`config.mk`:
```
export PLATFORM = asap7
export DESIGN_NAME = led_strip_monitor
export DESIGN_NICKNAME = d
export VERILOG_FILES = /design/src/rtl/led_strip_monitor.sv
export SDC_FILE = /design/constraint.sdc
export NUM_CORES = 1
export LEC_CHECK = 0
export BUFFER_PORTS_ARGS = -buffer_cell BUFx2_ASAP7_75t_R
export CAP_MARGIN = 10
export CORE_UTILIZATION = 31
export CORNER = BC
export CTS_BUF_LIST = BUFx16f_ASAP7_75t_R
export DETAILED_ROUTE_END_ITERATION = 12
export HOLD_SLACK_MARGIN = 6.0
export MAX_ROUTING_LAYER = M5
export PLACE_DENSITY_LB_ADDON = 0.3
export RECOVER_POWER = 50
export SYNTH_ARGS = -nofsm -noshare
export SYNTH_HDL_FRONTEND = slang
export SYNTH_SLANG_ARGS = --single-unit
```
`constraint.sdc`:
```
# times in ps, capacitances in fF
create_clock -name clk -period 260 [get_ports clk]
set_clock_uncertainty 15 [all_clocks]
set_input_delay 26 -clock clk [delete_from_list [all_inputs] [get_ports clk]]
set_output_delay 26 -clock clk [all_outputs]
set_load 3 [all_outputs]
```
`src/rtl/led_strip_monitor.sv`:
```
// APA102-style strip link monitor: finds start frames, decodes LED words, reports end frame.
// Latency: pulses 1 cycle after the 32nd bit's sample event; no backpressure (observe-only tap).
module led_strip_monitor #(
  parameter bit SAMPLE_EDGE = 1'b0,
  parameter int MAX_LEDS    = 255
) (
  input  logic       clk,
  input  logic       reset,
  input  logic       led_clock,
  input  logic       led_data,
  input  logic       led_clock_enable,
  output logic       pixel_valid,
  output logic [7:0] pixel_index,
  output logic [4:0] pixel_brightness,
  output logic [7:0] pixel_blue,
  output logic [7:0] pixel_green,
  output logic [7:0] pixel_red,
  output logic       frame_done,
  output logic [7:0] led_count,
  output logic       header_error,
  output logic       busy
);

  localparam logic [7:0] IDX_MAX = 8'(MAX_LEDS);
  localparam logic [7:0] CNT_MAX = (MAX_LEDS >= 255) ? 8'd255 : 8'(MAX_LEDS + 1);

  typedef enum logic {HUNT, FRAME} state_t;

  state_t      state, state_next;
  logic [1:0]  clk_sync, data_sync, en_sync;
  logic        clk_prev;
  logic        edge_det;
  logic        sample, sample_bit;
  logic [5:0]  zero_run;
  logic [4:0]  bit_count;
  logic [31:0] shift_word;
  logic [31:0] word_full;
  logic [7:0]  led_index, pix_cnt;
  logic        start_det, word_done;
  logic        is_zero, is_ones, is_pix, is_err;

  // Index 1 of each sync pair is the stable, metastability-filtered copy.
  always_ff @(posedge clk) begin
    if (reset) begin
      clk_sync   <= '0;
      data_sync  <= '0;
      en_sync    <= '0;
      clk_prev   <= 1'b0;
      sample     <= 1'b0;
      sample_bit <= 1'b0;
    end else begin
      clk_sync   <= {clk_sync[0], led_clock};
      data_sync  <= {data_sync[0], led_data};
      en_sync    <= {en_sync[0], led_clock_enable};
      clk_prev   <= clk_sync[1];
      sample     <= edge_det & en_sync[1];
      sample_bit <= data_sync[1];
    end
  end

  assign edge_det  = SAMPLE_EDGE ? (clk_sync[1] & ~clk_prev) : (~clk_sync[1] & clk_prev);
  assign word_full = {shift_word[30:0], sample_bit};
  assign start_det = (state == HUNT) && sample && !sample_bit && (zero_run == 6'd31);
  assign word_done = (state == FRAME) && sample && (bit_count == 5'd31);
  assign is_zero   = (word_full == 32'h0000_0000);
  assign is_ones   = (word_full == 32'hFFFF_FFFF);
  assign is_pix    = (word_full[31:29] == 3'b111) && !is_ones;
  assign is_err    = !is_zero && !is_ones && !is_pix;

  always_ff @(posedge clk) begin
    if (reset) state <= HUNT;
    else       state <= state_next;
  end

  always_comb begin
    state_next = state;
    case (state)
      HUNT:  if (start_det) state_next = FRAME;
      FRAME: if (word_done && (is_ones || is_err)) state_next = HUNT;
      default: state_next = HUNT;
    endcase
  end

  always_comb begin
    busy = (state == FRAME);
  end

  always_ff @(posedge clk) begin
    if (reset) begin
      zero_run         <= '0;
      bit_count        <= '0;
      shift_word       <= '0;
      led_index        <= '0;
      pix_cnt          <= '0;
      pixel_valid      <= 1'b0;
      pixel_index      <= '0;
      pixel_brightness <= '0;
      pixel_blue       <= '0;
      pixel_green      <= '0;
      pixel_red        <= '0;
      frame_done       <= 1'b0;
      led_count        <= '0;
      header_error     <= 1'b0;
    end else begin
      pixel_valid  <= 1'b0;
      frame_done   <= 1'b0;
      header_error <= 1'b0;
      if (sample) shift_word <= word_full;
      if (state == HUNT) begin
        if (sample) begin
          zero_run <= (sample_bit || start_det) ? 6'd0 : zero_run + 6'd1;
        end
        if (start_det) begin
          bit_count <= '0;
          led_index <= '0;
          pix_cnt   <= '0;
        end
      end else if (sample) begin
        bit_count <= bit_count + 5'd1;
        if (bit_count == 5'd31) begin
          if (is_zero) begin
            led_index <= '0;
            pix_cnt   <= '0;
          end else if (is_ones) begin
            frame_done <= 1'b1;
            led_count  <= pix_cnt;
          end else if (is_pix) begin
            pixel_valid      <= 1'b1;
            pixel_index      <= led_index;
            pixel_brightness <= word_full[28:24];
            pixel_blue       <= word_full[23:16];
            pixel_green      <= word_full[15:8];
            pixel_red        <= word_full[7:0];
            if (led_index != IDX_MAX) led_index <= led_index + 8'd1;
            if (pix_cnt != CNT_MAX)   pix_cnt   <= pix_cnt + 8'd1;
          end else begin
            header_error <= 1'b1;
            zero_run     <= '0;
          end
        end
      end
    end
  end

endmodule

```
==> flow_summary_export.csv, run 1 <==
group,metric,value,unit
timing,slew_headroom,0.494,
cts,clock_latency,51,ps
timing,setup_violations,0,
worst_setup_path,worstPathRequired,280,ps
timing,setup_tns,0,ps
job,cap_violations,0,
cts,path_clk_slew,9,ps
global_route,grt_use_total,0.0729,
worst_setup_path,worstSetupEndpointType,"register",
power,p_per_area,20100,nW/µm²
cells_and_area,final_cell_mix,"115 x DFFHQNx1, 103 x INVx1, 84 x NAND2x1",
logic_synthesis,syn_area_per_cell,0.131,µm²
cells_and_area,fin_nets,666,
route,num_vias,5049,
cts,clockBufferDepth,2,
floorplan,row_count,57,
worst_hold_path,hold_path.class,"in2reg",
route,drc_errors,0,
worst_setup_path,worst_path_max_delay_cell,"DFFHQNx1",
floorplan,start_util,0.314,
logic_synthesis,ys_seq_area_frac,0.454,
power,vdd_drop_max,0.00949,V
placement,io_buffers,53,
placement,dp_slack,8.28,ps
timing,max_freq,3950,MHz
worst_setup_path,path_cells,"OR4x1 > OR5x1 > OA31x2 > AND3x1 > BUFx10 > NAND2x1 > OA211x2",
route,wl,1370,µm
cells_and_area,utilization,0.382,
placement,gp_congestion,0.569,
outcome,run_status,"finished clean",
cts,cts.sinks,116,
logic_synthesis,synth_cell_types,33,
worst_setup_path,crit_arrival,273,ps
timing,fin_hold_ws,8.60,ps
cts,cts_max_level,4,
logic_synthesis,ys_warn_count,1,
worst_setup_path,cp-start-kind,"register",
logic_synthesis,synth_area,74.6,µm²
timing,final_max_slew_viol_count,0,
global_route,grt-ovfl-total,0,
floorplan,dieArea,307,µm²
cts,cts_tree,"built",
worst_setup_path,r2r_cells,7,
worst_setup_path,cp.depth,7,
timing,final.setup.worst_slack,7.09,ps
worst_setup_path,path_max_fanout,41,
route,viasPerCell,6.41,
floorplan,die_w,17.5,µm
logic_synthesis,postSynthCellCount,571,
floorplan,core_area,238,µm²
floorplan,die_h,17.5,µm
worst_hold_path,whs_path_depth,5,
cells_and_area,syn_to_final_growth,21.7,%
cts,root_buffer,"BUFx16f",
cells_and_area,diodes,0,
worst_setup_path,cp_top_family,"simple AND/OR/NAND/NOR gates",
cells_and_area,layout_commonest_cell,"DFFHQNx1",
route,first_pass_iters,3,
route,wl_per_cell,1.73,µm
logic_synthesis,ys_ff_latch,116,
placement,dp_hpwl,983,µm
worst_setup_path,crit_buf_inv,1,
timing,period_needed,253,ps
logic_synthesis,synth_nets,576,
cts,cts-buffers-inserted,17,
worst_setup_path,slowest_delay,44,ps
global_route,grt_first_pass_wirelength,2210,µm
power,leakagePower,65.5,nW
worst_setup_path,path_class,"reg2reg",
route,ant_nets,0,
route,drtIter0Drc,121,
timing,worstMarginPinSlew,162,ps
timing,post-route-period-util,0.973,
floorplan,io_pins,54,
global_route,grt_pass1_vias,4653,
timing,hold_viol_final,0,
power,power,1.83,mW
cells_and_area,final_layout_size_suffix_gt1_frac,0.387,
global_route,grt_max_degree,66,
[tightest hold or removal path: cells and delay by family]
kind          cells  cell delay [ps]
buf+inv           4               46
simple gates      1               12
[synthesized netlist by cell type (all sizes together)]
| cell | number | area share |
|---|---|---|
| AND5 | 1 | 0.0016 |
| OR3 | 10 | 0.012 |
| AO221 | 2 | 0.0039 |
| OR5 | 9 | 0.014 |
| AO32 | 1 | 0.0016 |
| NAND2 | 85 | 0.10 |
| XNOR2 | 6 | 0.013 |
| OR2 | 5 | 0.0059 |
| AO22 | 1 | 0.0018 |
| AOI211 | 1 | 0.0023 |
| AND2 | 20 | 0.023 |
| OR4 | 19 | 0.026 |
| INV | 103 | 0.060 |
| OA31 | 1 | 0.0029 |
| AOI22 | 1 | 0.0020 |
| NAND3 | 2 | 0.0078 |
| DFFHQN | 116 | 0.45 |
| AO21 | 17 | 0.020 |
| OAI21 | 11 | 0.017 |
| NOR2 | 10 | 0.013 |
| AND4 | 11 | 0.015 |
| AND3 | 12 | 0.014 |
| XOR2 | 1 | 0.0022 |
| OA21 | 7 | 0.0096 |
| NOR3 | 2 | 0.0043 |
| AOI21 | 4 | 0.0063 |
| BUF | 32 | 0.040 |
| OA211 | 81 | 0.13 |
[final cells by class]
class | count | area [µm²]
fillers | 1143 | 147
multi-input cells | 320 | 33.3
clock inverters | 11 | 0.787
repair buffers | 103 | 8.31
clock buffers | 21 | 6.74
well taps | 114 | 3.32
inverters | 103 | 4.51
flip-flops and latches | 116 | 33.8
[sequential cells by signal, indices dropped and copies added, names as in the netlist, 2 cells and up]
register and count:
shift_word 31, led_count 8, led_index 8, pix_cnt 8, pixel_blue 8, pixel_green 8, pixel_index 8, pixel_red 8
zero_run 6, bit_count 5, pixel_brightness 5, clk_sync 2, data_sync 2, en_sync 2
[logic make-up (layout without fill, tap and decap cells)]
logic type	count (synthesis)	after routing	share of synthesized area
xor gates and xnor gates	7	7	0.0151
and+or+nand+nor	186	186	0.237
DFF	116	116	0.454
buffers and inverters	135	238	0.100
AOI/OAI and AO/OA	127	127	0.194
[power breakdown]
| part | switching [mW] | internal [mW] |
|---|---|---|
| clock network | 0.357 | 0.754 |
| registers | 0.00180 | 0.680 |
| logic | 0.0199 | 0.0140 |
[repair_timing]
action,in CTS,in global routing
hold buffers,10,1
endpoints found under the setup margin,0,13
gates resized for setup,0,3
hold endpoints to repair,12,1
setup buffers,0,7
[layer usage]
metal,up-vias,GRT usage,wire [µm]
M1,2101,-,-
M6,0,-,0
M5,0,0.0226,53
M7,-,-,0
M3,179,0.107,651
M2,2715,0.126,589
M4,54,0.0196,72
[path summary, 6_finish.rpt]
kind,start,end,slack [ps]
min reg2reg,data_sync[0],data_sync[1],18
max,shift_word[5],pixel_index[2],7
max reg2reg,shift_word[5],pixel_index[2],7
min,led_clock_enable,en_sync[0],9
[per-stage QoR]
stage	cell area (µm²)	instances
6_report	90.8	788
5_1_grt	90.8	788
4_1_cts	90.1	780
3_5_place_dp	81.8	738
3_3_place_gp	81.8	738
2_1_floorplan	74.6	571
Power figures use the tool's default switching activity.
==> inputs of run 2 (changes only) <==
--- a/config.mk
+++ b/config.mk
@@ -5,6 +5,7 @@
 export SDC_FILE = /design/constraint.sdc
 export NUM_CORES = 1
 export LEC_CHECK = 0
+export ABC_AREA = 1
 export BUFFER_PORTS_ARGS = -buffer_cell BUFx2_ASAP7_75t_R
 export CAP_MARGIN = 10
 export CORE_UTILIZATION = 31
==> run 2 against run 1 <==
Net effect:
- sequential share of layout area shrank 3.8 points
- final cell count grew 12%
- sequential power is essentially flat
- highest routed layer unchanged
- fmax grew 2.9%
- synthesized area grew 15%
- global-route usage shrank 0.32 points
- worst hold slack gained 6.3 ps
- critical endpoint is now pixel_brightness[3]
- clock power grew 4%
==> flow_summary_export.csv, run 2 <==
group,metric,value,unit
timing,final.setup.worst_slack,14.3,ps
timing,final_max_slew_viol_count,0,
floorplan,row_count,61,
timing,slew_headroom,0.482,
logic_synthesis,synth_area,85.9,µm²
floorplan,io_pins,54,
worst_setup_path,worstPathRequired,277,ps
global_route,grt_pass1_vias,5011,
global_route,grt_first_pass_wirelength,2390,µm
route,viasPerCell,5.93,
logic_synthesis,yosysTopAreaCell,"DFFHQNx1",
timing,hold_viol_final,0,
logic_synthesis,synth_cell_types,31,
route,first_pass_iters,5,
timing,setup_tns,0,ps
job,cap_violations,0,
cells_and_area,final_cell_mix,"117 x INVx1, 116 x DFFHQNx1, 72 x AOI21x1",
power,p_per_area,18800,nW/µm²
route,ant_nets,0,
power,vdd_drop_max,0.00952,V
cts,cts-buffers-inserted,17,
cts,cts.sinks,116,
timing,worstMarginPinSlew,166,ps
route,drtIter0Drc,110,
placement,dp_hpwl,1030,µm
timing,setup_violations,0,
logic_synthesis,ys.flop_type,"DFFHQNx1",
global_route,grt-ovfl-total,0,
worst_hold_path,hold_path.class,"in2reg",
logic_synthesis,yosys.area.top_type_share,0.394,
logic_synthesis,syn_area_per_cell,0.129,µm²
cells_and_area,final_layout_size_suffix_gt1_frac,0.287,
timing,post-route-period-util,0.945,
logic_synthesis,ys_ff_latch,116,
global_route,grt_max_degree,45,
floorplan,die_h,18.6,µm
worst_setup_path,cp-start-kind,"register",
floorplan,die_w,18.6,µm
worst_setup_path,r2r_cells,8,
timing,rsz0062_at_grt,"false",
cells_and_area,largest-register,"shift_word",
route,num_vias,5223,
route,drc_errors,0,
floorplan,dieArea,348,µm²
cells_and_area,diodes,0,
logic_synthesis,postSynthCellCount,668,
cts,post-cts-setup-buffers,0,
placement,dp_slack,17.8,ps
worst_setup_path,r2r_slack,14,ps
placement,gp_congestion,0.570,
worst_hold_path,hold_end,"bit_count[4]",
worst_setup_path,crit_arrival,262,ps
power,leakagePower,62.5,nW
cells_and_area,fin_nets,751,
logic_synthesis,synth_common_cells,"116 x DFFHQNx1, 115 x INVx1, 72 x AOI21x1",
route,wl,1430,µm
route,m4_length,50,µm
timing,period_needed,246,ps
cts,clock_latency,52,ps
worst_hold_path,whs_path_depth,4,
logic_synthesis,synth_nets,673,
floorplan,start_util,0.315,
cells_and_area,layout_commonest_cell,"INVx1",
logic_synthesis,ys_warn_count,1,
cells_and_area,largest_register_ffs,31,
logic_synthesis,synth_area_leaders,"DFFHQNx1 39%, AOI21x1 9.8%, OAI21x1 8.7%, OA21x2 7.0%, NOR2x1 6.9%",
outcome,run_status,"finished clean",
route,m2Wirelength,669,µm
floorplan,core_area,273,µm²
route,wl_per_cell,1.62,µm
worst_setup_path,rr_endpoint,"pixel_brightness[3]",
worst_setup_path,path_max_fanout,11,
cts,path_clk_slew,9,ps
worst_hold_path,holdCritStartpoint,"reset",
logic_synthesis,synth.most_common_cell,"DFFHQNx1",
worst_setup_path,path_class,"reg2reg",
global_route,grt_use_total,0.0697,
cts,cts_max_level,4,
route,m3_length,665,µm
worst_setup_path,rr_startpoint,"bit_count[1]",
route,maxUsedRoutingLayer,"M5",
logic_synthesis,async_flop_share,0,
timing,max_freq,4070,MHz
placement,io_buffers,53,
cts,root_buffer,"BUFx16f",
cts,cts_tree,"built",
worst_setup_path,worstSetupEndpointType,"register",
cts,clockBufferDepth,2,
logic_synthesis,ys_seq_area_frac,0.394,
cells_and_area,syn_to_final_growth,17.6,%
-- run 2: changes by cell type after synthesis, moves of 10 or more --
cell | previous run | this run
AOI21x1 | 4 | 72
NAND3x1 | 0 | 11
OA211x2 | 81 | 0
AND2x2 | 20 | 7
OAI21x1 | 11 | 64
AND4x1 | 11 | 1
INVx1 | 103 | 115
NOR2x1 | 9 | 68
NAND2x1 | 84 | 66
OA21x2 | 7 | 59
OR3x1 | 10 | 0
OR4x1 | 19 | 2
-- run 2: critical path, stage by stage (launching register included) --
cell	delay [ps]
DFFHQNx1	51
NOR2x2	18
NAND3x1	19
NOR3x1	19
OA21x2	25
NAND2x2	26
BUFx3	31
OAI21x1	11
AOI21x1	12
-- run 2: worst max-delay path by stage --
stage,start,depth (start not counted),slack (ps),endpoint
2_1_floorplan,busy,10,33,pix_cnt[2]
6_report,bit_count[1],8,14,pixel_brightness[3]
3_3_place_gp,bit_count[1],8,21,pixel_brightness[0]
4_1_cts,bit_count[3],8,13,pixel_brightness[0]
5_1_grt,bit_count[1],8,5,pixel_brightness[2]
3_5_place_dp,bit_count[1],8,18,pixel_brightness[0]
-- run 2: metrics by stage --
stage / hold slack, ps / util / cells / cell area (µm²) / total power [mW]
global placement: 18.2 / 0.338 / 834 / 92.3 / 0.759
detailed placement: 18.3 / 0.338 / 834 / 92.3 / 0.759
floorplan: 13.2 / - / 668 / 85.9 / 0.753
CTS: 14.2 / 0.370 / 881 / 101 / 1.90
global route: 16.2 / 0.370 / 881 / 101 / 1.93
finish: 14.9 / 0.370 / 881 / 101 / 1.90
-- run 2: cell families after synthesis --
kind of cell,synth area share
xor+xnor,0.0224
buf+inv,0.0990
flops,0.394
simple gates,0.215
compound gates,0.269
-- run 2: repair_timing --
| item | 4_1_cts | 5_1_grt |
|---|---|---|
| resized for setup | 0 | 0 |
| hold endpoints to repair | 11 | 0 |
| hold buffers | 15 | 0 |
-- run 2: area by class of cell --
class,count,area [µm²]
clock buffers,22,7.06
clock inverters,10,0.685
fillers,1336,172
inverters,119,5.34
multi-input cells,403,43.6
flip-flops and latches,116,33.8
well taps,122,3.56
repair buffers,89,6.98
-- run 2: report_power, final --
group	switching [mW]	leakage, nW	internal (mW)	total [mW]
Sequential	0.00194	19.1	0.680	0.682
Clock	0.362	7.62	0.785	1.15
Combinational	0.0359	35.7	0.0303	0.0663
Total	0.400	62.5	1.50	1.90
-- run 2: metal layers --
metal,GRT usage,up-vias
M1,-,2262
M2,0.129,2798
M3,0.100,124
M4,0.0156,39
M5,0.0181,0
M6,-,0
M7,-,-
==> inputs of run 3 (changes only) <==
--- a/config.mk
+++ b/config.mk
@@ -6,16 +6,18 @@
 export NUM_CORES = 1
 export LEC_CHECK = 0
 export ABC_AREA = 1
-export BUFFER_PORTS_ARGS = -buffer_cell BUFx2_ASAP7_75t_R
 export CAP_MARGIN = 10
 export CORE_UTILIZATION = 31
 export CORNER = BC
 export CTS_BUF_LIST = BUFx16f_ASAP7_75t_R
 export DETAILED_ROUTE_END_ITERATION = 12
+export DONT_BUFFER_PORTS = 1
+export GPL_TIMING_DRIVEN = 0
 export HOLD_SLACK_MARGIN = 6.0
 export MAX_ROUTING_LAYER = M5
 export PLACE_DENSITY_LB_ADDON = 0.3
 export RECOVER_POWER = 50
+export SKIP_LAST_GASP = 1
 export SYNTH_ARGS = -nofsm -noshare
 export SYNTH_HDL_FRONTEND = slang
 export SYNTH_SLANG_ARGS = --single-unit
==> run 3 against run 2 <==
Net effect:
- worst hold slack worse by 3.0 ps
- wire length rose by 6.6%
- highest routed layer unchanged
- sequential share of layout area increased by 0.76 points
- critical path type unchanged
- sequential power about the same
- non-clock buffer count shrank 43
==> flow_summary_export.csv, run 3 (synthesis gave the netlist of run 2 again) <==
group,metric,value,unit
outcome,run_status,"finished clean",
cells_and_area,largest-register,"shift_word",
cts,cts_max_level,4,
cts,cts_resized,0,
worst_setup_path,crit_arrival,266,ps
global_route,grt_max_degree,17,
timing,rsz0062_at_grt,"false",
power,vdd_drop_max,0.00869,V
timing,setup_tns,0,ps
placement,io_buffers,0,
placement,dp_hpwl,1140,µm
global_route,grt_pass1_vias,4933,
floorplan,dieArea,348,µm²
cells_and_area,utilization,0.362,
route,first_pass_iters,4,
worst_setup_path,worstPathRequired,280,ps
floorplan,die_w,18.6,µm
route,ant_nets,0,
floorplan,row_count,61,
route,drtIter0Drc,38,
placement,gp_congestion,0.578,
global_route,grt-ovfl-total,0,
worst_setup_path,crit_top_cell,"NAND2x1",
cts,path_clk_slew,10,ps
route,viasPerCell,6.11,
worst_setup_path,r2r_cells,10,
worst_hold_path,whs_path_depth,5,
cells_and_area,diodes,0,
power,p_per_area,19100,nW/µm²
timing,max_freq,4060,MHz
cts,clockBufferDepth,2,
cells_and_area,finalNonFillerCells,838,
floorplan,die_h,18.6,µm
cells_and_area,syn_to_final_growth,15.0,%
cts,root_buffer,"BUFx16f",
route,wl_per_cell,1.82,µm
timing,post-route-period-util,0.948,
floorplan,start_util,0.315,
route,num_vias,5120,
worst_setup_path,path_class,"reg2reg",
placement,dp_cells,790,
global_route,grt_use_total,0.0733,
cts,cts.sinks,116,
cells_and_area,final_cell_mix,"116 x DFFHQNx1, 115 x INVx1, 72 x AOI21x1",
timing,hold_viol_final,0,
cts,cts-buffers-inserted,17,
worst_hold_path,hold_path.class,"in2reg",
timing,worstMarginPinSlew,72.6,ps
worst_setup_path,cp-start-kind,"register",
timing,setup_violations,0,
worst_setup_path,slowest_delay,56,ps
worst_setup_path,worstSetupEndpointType,"register",
floorplan,io_pins,54,
cells_and_area,layout_commonest_cell,"DFFHQNx1",
worst_setup_path,r2r_slack,14,ps
job,cap_violations,0,
cells_and_area,largest_register_ffs,31,
worst_setup_path,worst_path_max_delay_cell,"DFFHQNx1",
global_route,grt_first_pass_wirelength,2470,µm
floorplan,core_area,273,µm²
timing,final_max_slew_viol_count,0,
worst_setup_path,path_cells,"NAND2x1 > NOR2x1 > NAND2x1 > INVx1 > NAND2x1 > OA21x2 > NAND2x2 > BUFx6f > BUFx4f > AOI21x1",
timing,slew_headroom,0.773,
timing,period_needed,246,ps
route,wl,1520,µm
route,drc_errors,0,
power,leakagePower,60.7,nW
worst_setup_path,path_max_fanout,10,
timing,fin_hold_ws,11.9,ps
cts,clock_latency,47,ps
cells_and_area,final_layout_size_suffix_gt1_frac,0.247,
cells_and_area,nFillCells,1299,
cts,cts_tree,"built",
cells_and_area,fin_nets,708,
## run 3: area by class of cell
| class | instances | area, µm² | area share |
|---|---|---|---|
| timing repair buffer | 16 | 1.24 | 0.0125 |
| buffer | 30 | 3.12 | 0.0316 |
| inverter | 119 | 5.34 | 0.0540 |
| clock buffer | 21 | 6.74 | 0.0682 |
| clock inverter | 11 | 1.40 | 0.0142 |
| multi-input combinational | 403 | 43.6 | 0.441 |
| tap | 122 | 3.56 | 0.0360 |
| sequential | 116 | 33.8 | 0.342 |
## run 3: final timing paths
path	start	end
hold / removal	led_clock	clk_sync[0]
setup reg to reg	sample_bit	pixel_green[6]
hold reg to reg	data_sync[0]	data_sync[1]
setup / recovery	sample_bit	pixel_green[6]
## run 3: through the flow
step                area [µm²]  worst slack, ps  total power, mW
floorplan                 85.9             33.1            0.753
detailed placement        89.4             14.6            0.760
finish                    98.8             13.5             1.89
CTS                       98.7             10.2             1.90
global placement          89.4             14.0            0.760
global route              98.8             1.41             1.93
## run 3: worst max-delay path, delay by kind of cell, from the launching register on
| family | cells | cell delay [ps] |
|---|---|---|
| buffers and inverters | 3 | 52 |
| and+or+nand+nor | 5 | 65 |
| DFF | 1 | 56 |
| AOI/OAI and AO/OA | 2 | 37 |
## run 3: what timing repair did
action                     in CTS  in global routing
setup buffers                   0                  1
hold endpoints to repair       12                  0
hold buffers                   15                  0
setup endpoints to repair       0                  1
## run 3: routing by layer
layer  GRT usage  wire, µm  share of wire
M7             -         0              0
M5        0.0189        48          0.032
M3        0.0995       676           0.44
M6             -         0              0
M2         0.144       725           0.48
M4        0.0151        71          0.047
## run 3: power by group
part	leakage (nW)	switching, mW	internal, mW
sequential	19.1	0.00213	0.680
combinational	34.0	0.0374	0.0272
clock	7.59	0.385	0.760
